`src/rtl/uart_receiver_cfg.sv`:
```
// UART receiver with configurable width, parity and stop bits, mid-bit sampling,
// line-error reporting and a valid/ready holding register for the received word.
`timescale 1ns/1ps

module uart_receiver_cfg #(
   parameter int CLKFRQ    = 100000000,
   parameter int BAUDRATE  = 9600,
   parameter int DATA_BITS = 8,
   parameter int PARITY    = 0,
   parameter int STOP_BITS = 1
) (
   input  logic                 clk,
   input  logic                 reset,
   input  logic                 rx,
   input  logic                 en,
   output logic [DATA_BITS-1:0] data,
   output logic                 valid,
   input  logic                 ready,
   output logic                 parity_err,
   output logic                 frame_err,
   output logic                 overrun,
   output logic                 busy
);

   // state    | meaning
   // S_IDLE   | line idle, waiting for a low rx_s while en is high
   // S_START  | half-bit wait, then confirm the start bit is still low
   // S_DATA   | sample payload bits, LSB first, one per bit period
   // S_PARITY | sample the parity bit
   // S_STOP   | sample STOP_BITS stop bits
   // S_DONE   | hand the frame to the holding register or flag overrun

   localparam int          CPB       = CLKFRQ / BAUDRATE;
   localparam int          HALF      = CPB / 2;
   localparam logic [15:0] CPB_M1    = 16'(CPB - 1);
   localparam logic [15:0] HALF_M1   = 16'(HALF - 1);
   localparam logic [2:0]  LAST_DATA = 3'(DATA_BITS - 1);
   localparam logic [2:0]  LAST_STOP = 3'(STOP_BITS - 1);

   typedef enum logic [2:0] {
      S_IDLE, S_START, S_DATA, S_PARITY, S_STOP, S_DONE
   } state_t;

   state_t                 r_state;
   logic                   r_sync1, r_sync2;
   logic [15:0]            r_cnt;
   logic [2:0]             r_idx;
   logic [DATA_BITS-1:0]   r_shift;
   logic                   r_perr_f, r_ferr_f;
   logic [DATA_BITS-1:0]   r_data;
   logic                   r_valid, r_perr, r_ferr, r_overrun, r_busy;
   logic                   w_par_x, w_par_err;

   assign w_par_x   = (^r_shift) ^ r_sync2;
   assign w_par_err = (PARITY == 1) ? ~w_par_x : w_par_x;

   always_ff @(posedge clk) begin
      if (!reset) begin
         r_sync1   <= 1'b1;
         r_sync2   <= 1'b1;
         r_state   <= S_IDLE;
         r_cnt     <= '0;
         r_idx     <= '0;
         r_shift   <= '0;
         r_perr_f  <= 1'b0;
         r_ferr_f  <= 1'b0;
         r_data    <= '0;
         r_valid   <= 1'b0;
         r_perr    <= 1'b0;
         r_ferr    <= 1'b0;
         r_overrun <= 1'b0;
         r_busy    <= 1'b0;
      end else begin
         r_sync1 <= rx;
         r_sync2 <= r_sync1;
         if (r_valid && ready) r_valid <= 1'b0;
         case (r_state)
            S_IDLE: begin
               if (en && !r_sync2) begin
                  r_cnt   <= HALF_M1;
                  r_state <= S_START;
                  r_busy  <= 1'b1;
               end
            end
            S_START: begin
               if (r_cnt != '0) begin
                  r_cnt <= r_cnt - 16'd1;
               end else if (r_sync2) begin
                  r_state <= S_IDLE;
                  r_busy  <= 1'b0;
               end else begin
                  r_cnt    <= CPB_M1;
                  r_idx    <= '0;
                  r_perr_f <= 1'b0;
                  r_ferr_f <= 1'b0;
                  r_state  <= S_DATA;
               end
            end
            S_DATA: begin
               if (r_cnt != '0) begin
                  r_cnt <= r_cnt - 16'd1;
               end else begin
                  // Right shift so the first (LSB) bit ends up at bit 0.
                  r_shift <= {r_sync2, r_shift[DATA_BITS-1:1]};
                  r_cnt   <= CPB_M1;
                  if (r_idx == LAST_DATA) begin
                     r_idx   <= '0;
                     r_state <= (PARITY != 0) ? S_PARITY : S_STOP;
                  end else begin
                     r_idx <= r_idx + 3'd1;
                  end
               end
            end
            S_PARITY: begin
               if (r_cnt != '0) begin
                  r_cnt <= r_cnt - 16'd1;
               end else begin
                  r_perr_f <= w_par_err;
                  r_cnt    <= CPB_M1;
                  r_state  <= S_STOP;
               end
            end
            S_STOP: begin
               if (r_cnt != '0) begin
                  r_cnt <= r_cnt - 16'd1;
               end else begin
                  if (!r_sync2) r_ferr_f <= 1'b1;
                  r_cnt <= CPB_M1;
                  if (r_idx == LAST_STOP) r_state <= S_DONE;
                  else                    r_idx   <= r_idx + 3'd1;
               end
            end
            S_DONE: begin
               // A word accepted this cycle frees the register for the new one.
               if (!r_valid || ready) begin
                  r_data  <= r_shift;
                  r_perr  <= r_perr_f;
                  r_ferr  <= r_ferr_f;
                  r_valid <= 1'b1;
               end else begin
                  r_overrun <= 1'b1;
               end
               r_state <= S_IDLE;
               r_busy  <= 1'b0;
            end
            default: begin
               r_state <= S_IDLE;
               r_busy  <= 1'b0;
            end
         endcase
      end
   end

   assign data       = r_data;
   assign valid      = r_valid;
   assign parity_err = r_perr;
   assign frame_err  = r_ferr;
   assign overrun    = r_overrun;
   assign busy       = r_busy;

endmodule

```
`config.mk`:
```
export PLATFORM = asap7
export DESIGN_NAME = uart_receiver_cfg
export DESIGN_NICKNAME = d
export VERILOG_FILES = /design/src/rtl/uart_receiver_cfg.sv
export SDC_FILE = /design/constraint.sdc
export NUM_CORES = 1
export LEC_CHECK = 0
export BUFFER_PORTS_ARGS = -buffer_cell BUFx4_ASAP7_75t_R
export CORE_MARGIN = 1.2
export CORE_UTILIZATION = 35
export CORNER = WC
export DETAILED_ROUTE_END_ITERATION = 16
export PLACE_DENSITY = 0.62
export SLEW_MARGIN = 20
export SYNTH_ARGS = -nofsm -noshare
export SYNTH_HDL_FRONTEND = slang
export SYNTH_SLANG_ARGS = --single-unit
```
`constraint.sdc`:
```
# times in ps, capacitances in fF
create_clock -name clk -period 880 [get_ports clk]
set_input_delay 132 -clock clk [delete_from_list [all_inputs] [get_ports clk]]
set_output_delay 132 -clock clk [all_outputs]
set_load 1 [all_outputs]
```
* After elaboration in Yosys (flattened, before gate mapping) *
Index checks and enable logic that the tools add are counted.
W data, S select, Z words.

storage, ports and cells
  output and inout port bits = 13
  word-level logic and storage cells = 96
  register bits after elaboration = 47
  input port bits = 5

operators by class
  $add $sub $neg = 2
  bitwise logic cells = 4
  equality and inequality tests = 18
  reductions and logical operators = 23
  multiplexer cells = 35

operators by type and width
  kind                     count
  $mux W16                 4
  $pmux W16 S3             1
  $mux W3                  13
  $ne A2 B2 Y1 const B     11
  $reduce_bool A16 Y1      1
  $sub A16 B1 Y16 const B  1
  $pmux W3 S5              1
  $mux W1                  11
  $eq A3 B3 Y1 const B     3
  $pmux W3 S3              1
  $reduce_and A4 Y1        2
  $reduce_xor A8 Y1        1
  $reduce_and A7 Y1        1
  $eq A3 B2 Y1 const B     2
  $logic_not A3 Y1         2
  $reduce_and A2 Y1        3
  $reduce_and A6 Y1        1
  $reduce_bool A3 Y1       2
  $reduce_and A5 Y1        1
  $pmux W1 S2              2
  $reduce_bool A2 Y1       2
  $add A3 B1 Y3 const B    1
  $eq A3 B1 Y1 const B     1
  $ne A3 B3 Y1 const B     1
  other kinds (9)          13

* Longest topological paths before layout *
Gate-level depths: netlist (run 1).

  depth in word-level cells = 4
  depth in mapped cells = 8

* Worst setup path before layout (run 1) *
Ideal clock, no wire load.

  kind = flip-flop to flip-flop
  start point = register r_cnt[0]
  end point = register r_ferr_f
  setup time = 7.9 ps
  cell stages (with the launch flop) = 7
  period minus slack after synthesis = 458.3 ps
  arrival = 450.4 ps
  data required time = 872.1 ps
  path slack = 421.7 ps
  path through = DFFHQNx1 > AND5x2 > AND5x2 > NOR2x2 > OR5x1 > OA211x2 > BUFx6f

on the way
  word-level cells in the longest chain between the ends = 3
  elaborated cells on any way between the ends = 4

ends and longest elaborated chain
  element                               RTL line  text
  from (decl)                           46        logic [15:0] r_cnt;
  from (signal assigned)                87        r_cnt <= r_cnt - 16'd1;
  from (signal assigned)                101       r_cnt <= r_cnt - 16'd1;
  from (signal assigned)                116       r_cnt <= r_cnt - 16'd1;
  $reduce_bool A16 Y1 *                 86, 124
  $ne A2 B2 Y1 (no source line)         -
  $reduce_and A5 Y1 (no source line) *  -
  to (signal assigned)                  66        r_ferr_f <= 1'b0;
  to (signal assigned)                  95        r_ferr_f <= 1'b0;
  to (signal assigned)                  127       if (!r_sync2) r_ferr_f <= 1'b1;
  to (decl)                             49        logic r_perr_f, r_ferr_f;

Mark *: on every way between the ends. The rest lies on a longest branch, timed or not.
A chain may end at the register's enable or synchronous reset.

* Final worst setup path (run 1) *
Same ends and word-level chain as after synthesis.

==> flow_metrics.env, run 1 <==
export IMPL_synth_area_sq_um=40.0
export IMPL_worstMarginPinSlew_ps=222
export IMPL_place_ws_ps=387
export IMPL_slew_headroom_pct=30.5
export IMPL_grt_use_total_pct=4.75
export IMPL_synthCells=330
export IMPL_cts_inserted_buffers=5
export IMPL_dpl_hpwl_um=454
export IMPL_routed_wl_um=645
export IMPL_p_clk_share_pct=13.4
export IMPL_die_area_sq_um=171
export IMPL_fin_skew_ps=7.99
export IMPL_area_growth_pct=2.51
export IMPL_grt_pass1_vias=2426
export IMPL_setup_viol=0
export IMPL_antenna_left=0
export IMPL_finalCritPeriodShare_pct=56.5
export IMPL_clockBufferDepth=2
export IMPL_criticalPathCategory="reg2reg"
export IMPL_core_area_sq_um=112
export IMPL_use_m3_pct=9.29
export IMPL_start_util_pct=35.7
export IMPL_switching_share_pct=40.2
export IMPL_htree_levels=2
export IMPL_critPathRequiredTime_ps=964
export IMPL_dieHeight_um=13.1
export IMPL_drc=0
export IMPL_cpLargestDelayFamily="simple AND/OR/NAND/NOR gates"
export IMPL_grt_busiest_layer="M2"
export IMPL_hold_violations=0
export IMPL_cts_tree="done"
export IMPL_critical_path_arrival_ps=582
export IMPL_whs_ps=58.6
export IMPL_seqPwrFrac_pct=38.1
export IMPL_io_pins=18
export IMPL_min_period_ps=497
export IMPL_cts_sinks=47
export IMPL_worst_path_buf_inv=0
export IMPL_grtUsagem2_pct=11.6
export IMPL_synth_top_area_cell="DFFHQNx1"
export IMPL_critPathSlowestCell="DFFHQNx1"
export IMPL_powerDensity_mw_per_mm2=4980
export IMPL_drive_gt1_share_pct=28.6
export IMPL_r2r_end="r_ferr_f"
export IMPL_port_buffers=17
export IMPL_mostFrequentLayoutCells="DFFHQNx1 (47), INVx1 (39), OA211x2 (27)"
export IMPL_drt_iter0_markers=89
export IMPL_intPower_mw=0.122
export IMPL_crit_top_cell="AND5x2"
export IMPL_cts_hold_buf=0
export IMPL_grtUsagem4_pct=1.34
export IMPL_clock_latency_ps=86
export IMPL_setup_ws_ps=383
export IMPL_drt_first_pass_iters=3
export IMPL_yosysWarnings=1
export IMPL_postSynthAreaPerCell_sq_um=0.121
export IMPL_syn_nets=335
export IMPL_grt_overflow=0
export IMPL_drv_cap=0
export IMPL_die_x_um=13.1
export IMPL_rsz0062_at_grt="false"
export IMPL_utilization_pct=36.6
export IMPL_grt_max_degree=52
export IMPL_gp_congestion=0.517
export IMPL_via_per_inst=6.69
export IMPL_grt_pass1_wl_mm=1.09
export IMPL_ys_seq_elements=47
export IMPL_cpPeakStageDelay_ps=117
export IMPL_clk_pin_slew_ps=45
export IMPL_rrSetupSlack_ps=383
export IMPL_final_nets=308
export IMPL_ff2ff_path_depth=5
export IMPL_hold_start="r_sync1"
export IMPL_min_path_cells=1
export IMPL_peakVddDrop_uv=1450
export IMPL_yosysTopAreaCellShare_pct=34.2
export IMPL_startpoint_type="flip-flop"
export IMPL_ys_top_cells_by_area="DFFHQNx1 (34%), BUFx2 (9.1%), OA211x2 (7.9%)"
export IMPL_timing_fmax_mhz=2010
export IMPL_synth_cell_types=31
export IMPL_num_rows=39
export IMPL_p_leak_nw=516
export IMPL_fin_total_pwr_mw=0.205
export IMPL_n_antenna_cell=0
export IMPL_cts_root_buf="BUFx4"
export IMPL_crit_chain="AND5x2 > AND5x2 > NOR2x2 > OR5x1 > OA211x2"
export IMPL_r2r_start="r_cnt[0]"
export IMPL_mostFrequentLayoutCell="DFFHQNx1"
export IMPL_ctsResizeCount=0
export IMPL_finalMaxSlewViolations=0
export IMPL_vias=2555
export IMPL_switching_power_mw=0.0822
export IMPL_cts_setup_buffers=0
export IMPL_hp_class="reg2reg"
export IMPL_combPwrFrac_pct=48.5
export IMPL_whs_endpoint="r_sync2"
export IMPL_seq_area_frac_synth_pct=34.2
export IMPL_setup_worst_path_end_class="flip-flop"
export IMPL_fillCellCount=514
export IMPL_final_setup_tns_ps=0
export IMPL_drt_wirelength_per_cell_um=1.69
export IMPL_critPathMaxFanout=15
export IMPL_status="complete, no violations"
-- synth_stat cells --
| library cell | instances |
|---|---|
| INVx1 | 39 |
| NOR3x1 | 2 |
| NOR2x2 | 1 |
| OR4x1 | 2 |
| NOR2x1 | 18 |
| AND5x2 | 2 |
| NAND3x1 | 1 |
| AOI211x1 | 4 |
| OR5x1 | 2 |
| OR2x2 | 3 |
| AO32x1 | 11 |
| AND3x1 | 13 |
| BUFx6f | 2 |
| OR3x1 | 13 |
| AND4x1 | 9 |
| AO22x1 | 1 |
| BUFx4f | 1 |
| AO21x1 | 17 |
| AND4x2 | 1 |
| NAND2x1 | 21 |
| AOI21x1 | 5 |
| OAI21x1 | 4 |
| AND5x1 | 6 |
| XOR2x2 | 3 |
| OA211x2 | 27 |
| XNOR2x2 | 8 |
| OA21x2 | 5 |
| DFFHQNx1 | 47 |
| AO221x1 | 2 |
| BUFx2 | 50 |
| AND2x2 | 10 |
-- registers in the layout, indices dropped and copies added, names as in the netlist, 3 cells and up --
| name | cells |
|---|---|
| r_cnt | 16 |
| data | 8 |
| r_shift | 8 |
| r_idx | 3 |
| r_state | 3 |
-- power groups by stage --
stage	clock network [mW]	logic, mW	registers (mW)
finish	0.0275	0.0992	0.0779
floorplan	0	0.101	0.0763
global route	0.0294	0.104	0.0787
detailed placement	0	0.0984	0.0801
CTS	0.0281	0.0988	0.0779
global placement	0	0.0979	0.0801
-- worst reg2reg max path, stage by stage (launching register included) --
cell      delay (ps)
DFFHQNx1         117
AND5x2            83
AND5x2           103
NOR2x2            54
OR5x1             83
OA211x2           59
-- routing by layer --
layer,vias up,wire length [um]
M1,1060,-
M2,1382,284
M3,101,309
M4,12,40
M5,0,11
M6,0,0
M7,-,0
-- how the worst max path moves through the flow --
| stage | from | to | slack, ps | cells past startpoint |
|---|---|---|---|---|
| 2_1_floorplan | r_cnt[0] | r_ferr_f | 422 | 6 |
| 4_1_cts | r_cnt[0] | r_ferr_f | 384 | 5 |
| 5_1_grt | r_cnt[0] | r_ferr_f | 371 | 5 |
| 6_report | r_cnt[0] | r_ferr_f | 383 | 5 |
| 3_3_place_gp | r_cnt[0] | r_ferr_f | 394 | 5 |
| 3_5_place_dp | r_cnt[0] | r_ferr_f | 387 | 5 |
-- logic make-up after synthesis --
| group | count (synthesis) | share of synthesized area [%] |
|---|---|---|
| AO/OA/AOI/OAI | 76 | 21.5 |
| XOR/XNOR | 11 | 4.41 |
| buffers and inverters | 92 | 14.4 |
| flip-flops | 47 | 34.2 |
| AND/OR/NAND/NOR | 104 | 25.5 |
-- through the flow --
| step | area [sq um] | instances |
|---|---|---|
| 2_1_floorplan | 40.0 | 330 |
| 3_3_place_gp | 40.0 | 372 |
| 3_5_place_dp | 40.0 | 372 |
| 4_1_cts | 40.8 | 380 |
| 5_1_grt | 41.0 | 382 |
| 6_report | 41.0 | 382 |
-- area by class of cell --
cell class	count	area, sq um	share of cell area, %
Multi-Input combinational cell	191	20.6	50.1
Sequential cell	47	13.7	33.4
Tap cell	78	2.27	5.54
Timing Repair Buffer	19	1.97	4.80
Inverter	39	1.71	4.16
Clock buffer	6	0.627	1.53
Clock inverter	2	0.190	0.462
No activity file was read; power rests on OpenSTA's default activity.
==> run 2, diff against run 1 <==
- clock period: 880 -> 490 ps (I/O delays scaled with it)
==> run 2 against run 1 <==
  * Non-clock buffer count increased by 11
  * Count of clock-buffer cells in the layout unchanged
  * Clock power increased by 130%
  * Combinational power increased by 95%
==> flow_metrics.env, run 2 (synthesis gave the netlist of run 1 again) <==
export IMPL_critPathRequiredTime_ps=558
export IMPL_hold_violations=0
export IMPL_finalMaxSlewViolations=0
export IMPL_p_leak_nw=536
export IMPL_setup_worst_path_end_class="flip-flop"
export IMPL_fin_cells=393
export IMPL_vias=2626
export IMPL_drt_wirelength_per_cell_um=1.73
export IMPL_drv_cap=0
export IMPL_port_buffers=17
export IMPL_drt_first_pass_iters=4
export IMPL_post_place_cells=385
export IMPL_multiInputGateArea_sq_um=20.6
export IMPL_dieHeight_um=13.1
export IMPL_slew_headroom_pct=46.6
export IMPL_grt_max_degree=51
export IMPL_clockBufferDepth=2
export IMPL_setup_viol=0
export IMPL_placed_cell_area_sq_um=41.0
export IMPL_fin_skew_ps=5.69
export IMPL_utilization_pct=37.6
export IMPL_n_antenna_cell=0
export IMPL_drive_gt1_share_pct=31.1
export IMPL_largest_reg_flops=16
export IMPL_whs_ps=30.9
export IMPL_peakVddDrop_uv=2880
export IMPL_final_setup_tns_ps=0
export IMPL_worstMarginPinSlew_ps=171
export IMPL_cts_root_buf="BUFx4"
export IMPL_cts_sinks=47
export IMPL_status="complete, no violations"
export IMPL_start_util_pct=35.7
export IMPL_critical_path_arrival_ps=519
export IMPL_cts_hold_buf=0
export IMPL_startpoint_type="flip-flop"
export IMPL_grt_pass1_vias=2453
export IMPL_dpl_hpwl_um=476
export IMPL_final_cell_area_sq_um=42.1
export IMPL_routed_wl_um=679
export IMPL_cts_setup_buffers=0
export IMPL_final_nets=319
export IMPL_clk_pin_slew_ps=42
export IMPL_wl_m2_um=300
export IMPL_drc=0
export IMPL_mostFrequentLayoutCells="DFFHQNx1 (47), INVx1 (39), OA211x2 (27)"
export IMPL_ctsResizeCount=0
export IMPL_hp_class="in2reg"
export IMPL_powerDensity_mw_per_mm2=9290
export IMPL_area_growth_pct=5.17
export IMPL_finalCritPeriodShare_pct=92.1
export IMPL_gp_congestion=0.513
export IMPL_cts_tree="done"
export IMPL_clock_latency_ps=85
export IMPL_largest_register="r_cnt"
export IMPL_place_ws_ps=44.1
export IMPL_die_x_um=13.1
export IMPL_htree_levels=2
export IMPL_grt_overflow=0
export IMPL_die_area_sq_um=171
export IMPL_seqCellArea_sq_um=13.7
export IMPL_criticalPathCategory="reg2reg"
export IMPL_setup_ws_ps=38.8
export IMPL_io_pins=18
export IMPL_wl_m3_um=324
export IMPL_core_area_sq_um=112
export IMPL_drt_iter0_markers=46
export IMPL_num_rows=39
export IMPL_cts_inserted_buffers=5
export IMPL_rsz0062_at_grt="false"
export IMPL_grt_pass1_wl_mm=1.12
export IMPL_antenna_left=0
export IMPL_min_period_ps=451
export IMPL_rrSetupSlack_ps=39
export IMPL_timing_fmax_mhz=2220
export IMPL_fin_total_pwr_mw=0.391
export IMPL_grt_use_total_pct=5.00
export IMPL_critPathMaxFanout=7
export IMPL_mostFrequentLayoutCell="DFFHQNx1"
export IMPL_fillCellCount=552
export IMPL_via_per_inst=6.68
export IMPL_wl_m4_um=39
## run 2: cell types whose count changed in the layout (fill, tap and decap cells not counted)
cell    change
BUFx2      +12
BUFx4f      -3
INVx5       +2
BUFx24      +1
BUFx3       +1
INVx3       -1
INVx6       -1
## run 2: final timing paths
check | cells past startpoint | from | endpoint
worst max-delay path | 5 | r_cnt[8] | r_perr_f
worst min-delay path | 2 | rx | r_sync1
worst min register to register | 1 | r_sync1 | r_sync2
worst max register to register | 5 | r_cnt[8] | r_perr_f
## run 2: where the power goes
group	switching, mW	internal [mW]
Combinational	0.106	0.0867
Sequential	0.0142	0.119
Clock	0.0319	0.0327
## run 2: routing by layer
layer,global-route usage (%),part of all wire (%),up-vias
M4,1.49,5.7,14
M3,9.91,48,94
M5,1.19,2.1,0
M1,-,-,1082
M6,0,0,0
M7,0,0,-
M2,11.8,44,1436
## run 2: critical path, cell delays in order, from the launching register on
cell	delay [ps]
DFFHQNx1	99
AND4x1	65
AND4x1	91
AND5x1	85
AND5x1	66
OR3x1	27
## run 2: cell type report
cell class              count  share of cell area, %
clock buffers               6                   2.25
clock inverters             2                  0.485
inverters                  39                   4.05
multi-input cells         191                   48.9
flip-flops and latches     47                   32.5
well taps                  78                   5.40
repair buffers             30                   6.41
==> run 3, diff against run 2 <==
- CORE_UTILIZATION: 35 -> 30
- PLACE_DENSITY: 0.62 -> 0.56
==> run 3 against run 2 <==
  * Core utilization is 5.1 points lower
  * Final area increased by 0.59%
  * Non-clock buffer count grew 1
  * Clock power barely moved
  * Critical endpoint is now r_idx[0]
==> flow_metrics.env, run 3 (synthesis gave the netlist of run 1 again) <==
export IMPL_status="complete, no violations"
export IMPL_rrSetupSlack_ps=38
export IMPL_fin_cells=400
export IMPL_grt_use_total_pct=4.43
export IMPL_post_place_cells=392
export IMPL_r2r_start="r_cnt[12]"
export IMPL_cts_inserted_buffers=5
export IMPL_io_pins=18
export IMPL_grt_pass1_wl_mm=1.14
export IMPL_timing_fmax_mhz=2210
export IMPL_drt_wirelength_per_cell_um=1.74
export IMPL_start_util_pct=30.7
export IMPL_critical_path_arrival_ps=537
export IMPL_crit_chain="AND4x2 > AND5x2 > BUFx2 > NAND2x1 > OR3x1 > OA211x2"
export IMPL_startpoint_type="flip-flop"
export IMPL_cts_tree="done"
export IMPL_antenna_left=0
export IMPL_die_x_um=14.0
export IMPL_place_ws_ps=40.2
export IMPL_whs_ps=30.0
export IMPL_ctsResizeCount=0
export IMPL_multiInputGateArea_sq_um=20.6
export IMPL_largest_reg_flops=16
export IMPL_cp_endpoint="r_idx[0]"
export IMPL_powerDensity_mw_per_mm2=9220
export IMPL_routed_wl_um=695
export IMPL_slew_headroom_pct=49.7
export IMPL_num_rows=42
export IMPL_finalCritPeriodShare_pct=92.3
export IMPL_n_antenna_cell=0
export IMPL_cp_depth=6
export IMPL_fillCellCount=611
export IMPL_fin_skew_ps=6.95
export IMPL_largest_register="r_cnt"
export IMPL_clock_latency_ps=86
export IMPL_utilization_pct=32.5
export IMPL_seqCellArea_sq_um=13.7
export IMPL_gp_congestion=0.519
export IMPL_critPathMaxFanout=14
export IMPL_grt_overflow=0
export IMPL_peakVddDrop_uv=2480
export IMPL_hp_class="in2reg"
export IMPL_mostFrequentLayoutCells="DFFHQNx1 (47), INVx1 (39), OA211x2 (27)"
export IMPL_cp_startpoint="r_cnt[12]"
export IMPL_via_per_inst=6.61
export IMPL_worstMarginPinSlew_ps=161
export IMPL_die_area_sq_um=195
export IMPL_cpPeakStageDelay_ps=104
export IMPL_fin_total_pwr_mw=0.391
export IMPL_final_nets=320
export IMPL_worst_path_buf_inv=1
export IMPL_placed_cell_area_sq_um=41.2
export IMPL_finalMaxSlewViolations=0
export IMPL_final_cell_area_sq_um=42.4
export IMPL_clockBufferDepth=2
export IMPL_mostFrequentLayoutCell="DFFHQNx1"
export IMPL_cpLargestDelayFamily="simple AND/OR/NAND/NOR gates"
export IMPL_htree_levels=2
export IMPL_hold_violations=0
export IMPL_dieHeight_um=14.0
export IMPL_cts_root_buf="BUFx4"
export IMPL_grt_pass1_vias=2404
export IMPL_drt_first_pass_iters=3
export IMPL_cts_hold_buf=0
export IMPL_core_area_sq_um=130
export IMPL_ff2ff_path_depth=6
export IMPL_critPathRequiredTime_ps=575
export IMPL_setup_worst_path_end_class="flip-flop"
export IMPL_r2r_end="r_idx[0]"
export IMPL_dpl_hpwl_um=491
export IMPL_drt_iter0_markers=91
export IMPL_drc=0
export IMPL_criticalPathCategory="reg2reg"
export IMPL_area_growth_pct=5.79
export IMPL_critPathSlowestCell="DFFHQNx1"
export IMPL_drive_gt1_share_pct=31.3
export IMPL_setup_ws_ps=37.9
export IMPL_rsz0062_at_grt="false"
export IMPL_cts_sinks=47
export IMPL_min_period_ps=452
export IMPL_grt_max_degree=51
export IMPL_final_setup_tns_ps=0
export IMPL_drv_cap=0
export IMPL_cts_setup_buffers=0
export IMPL_p_leak_nw=538
export IMPL_vias=2644
export IMPL_clk_pin_slew_ps=44
export IMPL_port_buffers=17
export IMPL_setup_viol=0
## run 3: power breakdown
part | switching [mW] | internal [mW]
registers | 0.0150 | 0.119
logic | 0.105 | 0.0865
clock network | 0.0318 | 0.0327
total | 0.152 | 0.238
## run 3: worst min-delay path by stage
| stage | from | end | cells after the start |
|---|---|---|---|
| CTS | rx | r_sync1 | 2 |
| floorplan | r_sync1 | r_sync2 | 1 |
| detailed placement | r_sync1 | r_sync2 | 1 |
| finish | rx | r_sync1 | 2 |
| global route | rx | r_sync1 | 2 |
| global placement | r_sync1 | r_sync2 | 1 |
## run 3: area by class of cell
class	instances	area share (%)
inverter	39	4.03
sequential	47	32.4
multi-input combinational	191	48.6
timing repair buffer	31	6.54
tap	84	5.78
clock inverter	2	0.482
clock buffer	6	2.24
## run 3: per-layer routing
metal  GRT usage (%)  vias to the layer above  wire length (um)
M1                 -                     1084                 -
M2              11.5                     1451               338
M3              7.95                      100               308
M4             0.915                        9                36
M5              1.28                        0                12
M6                 0                        0                 0
M7                 0                        -                 0
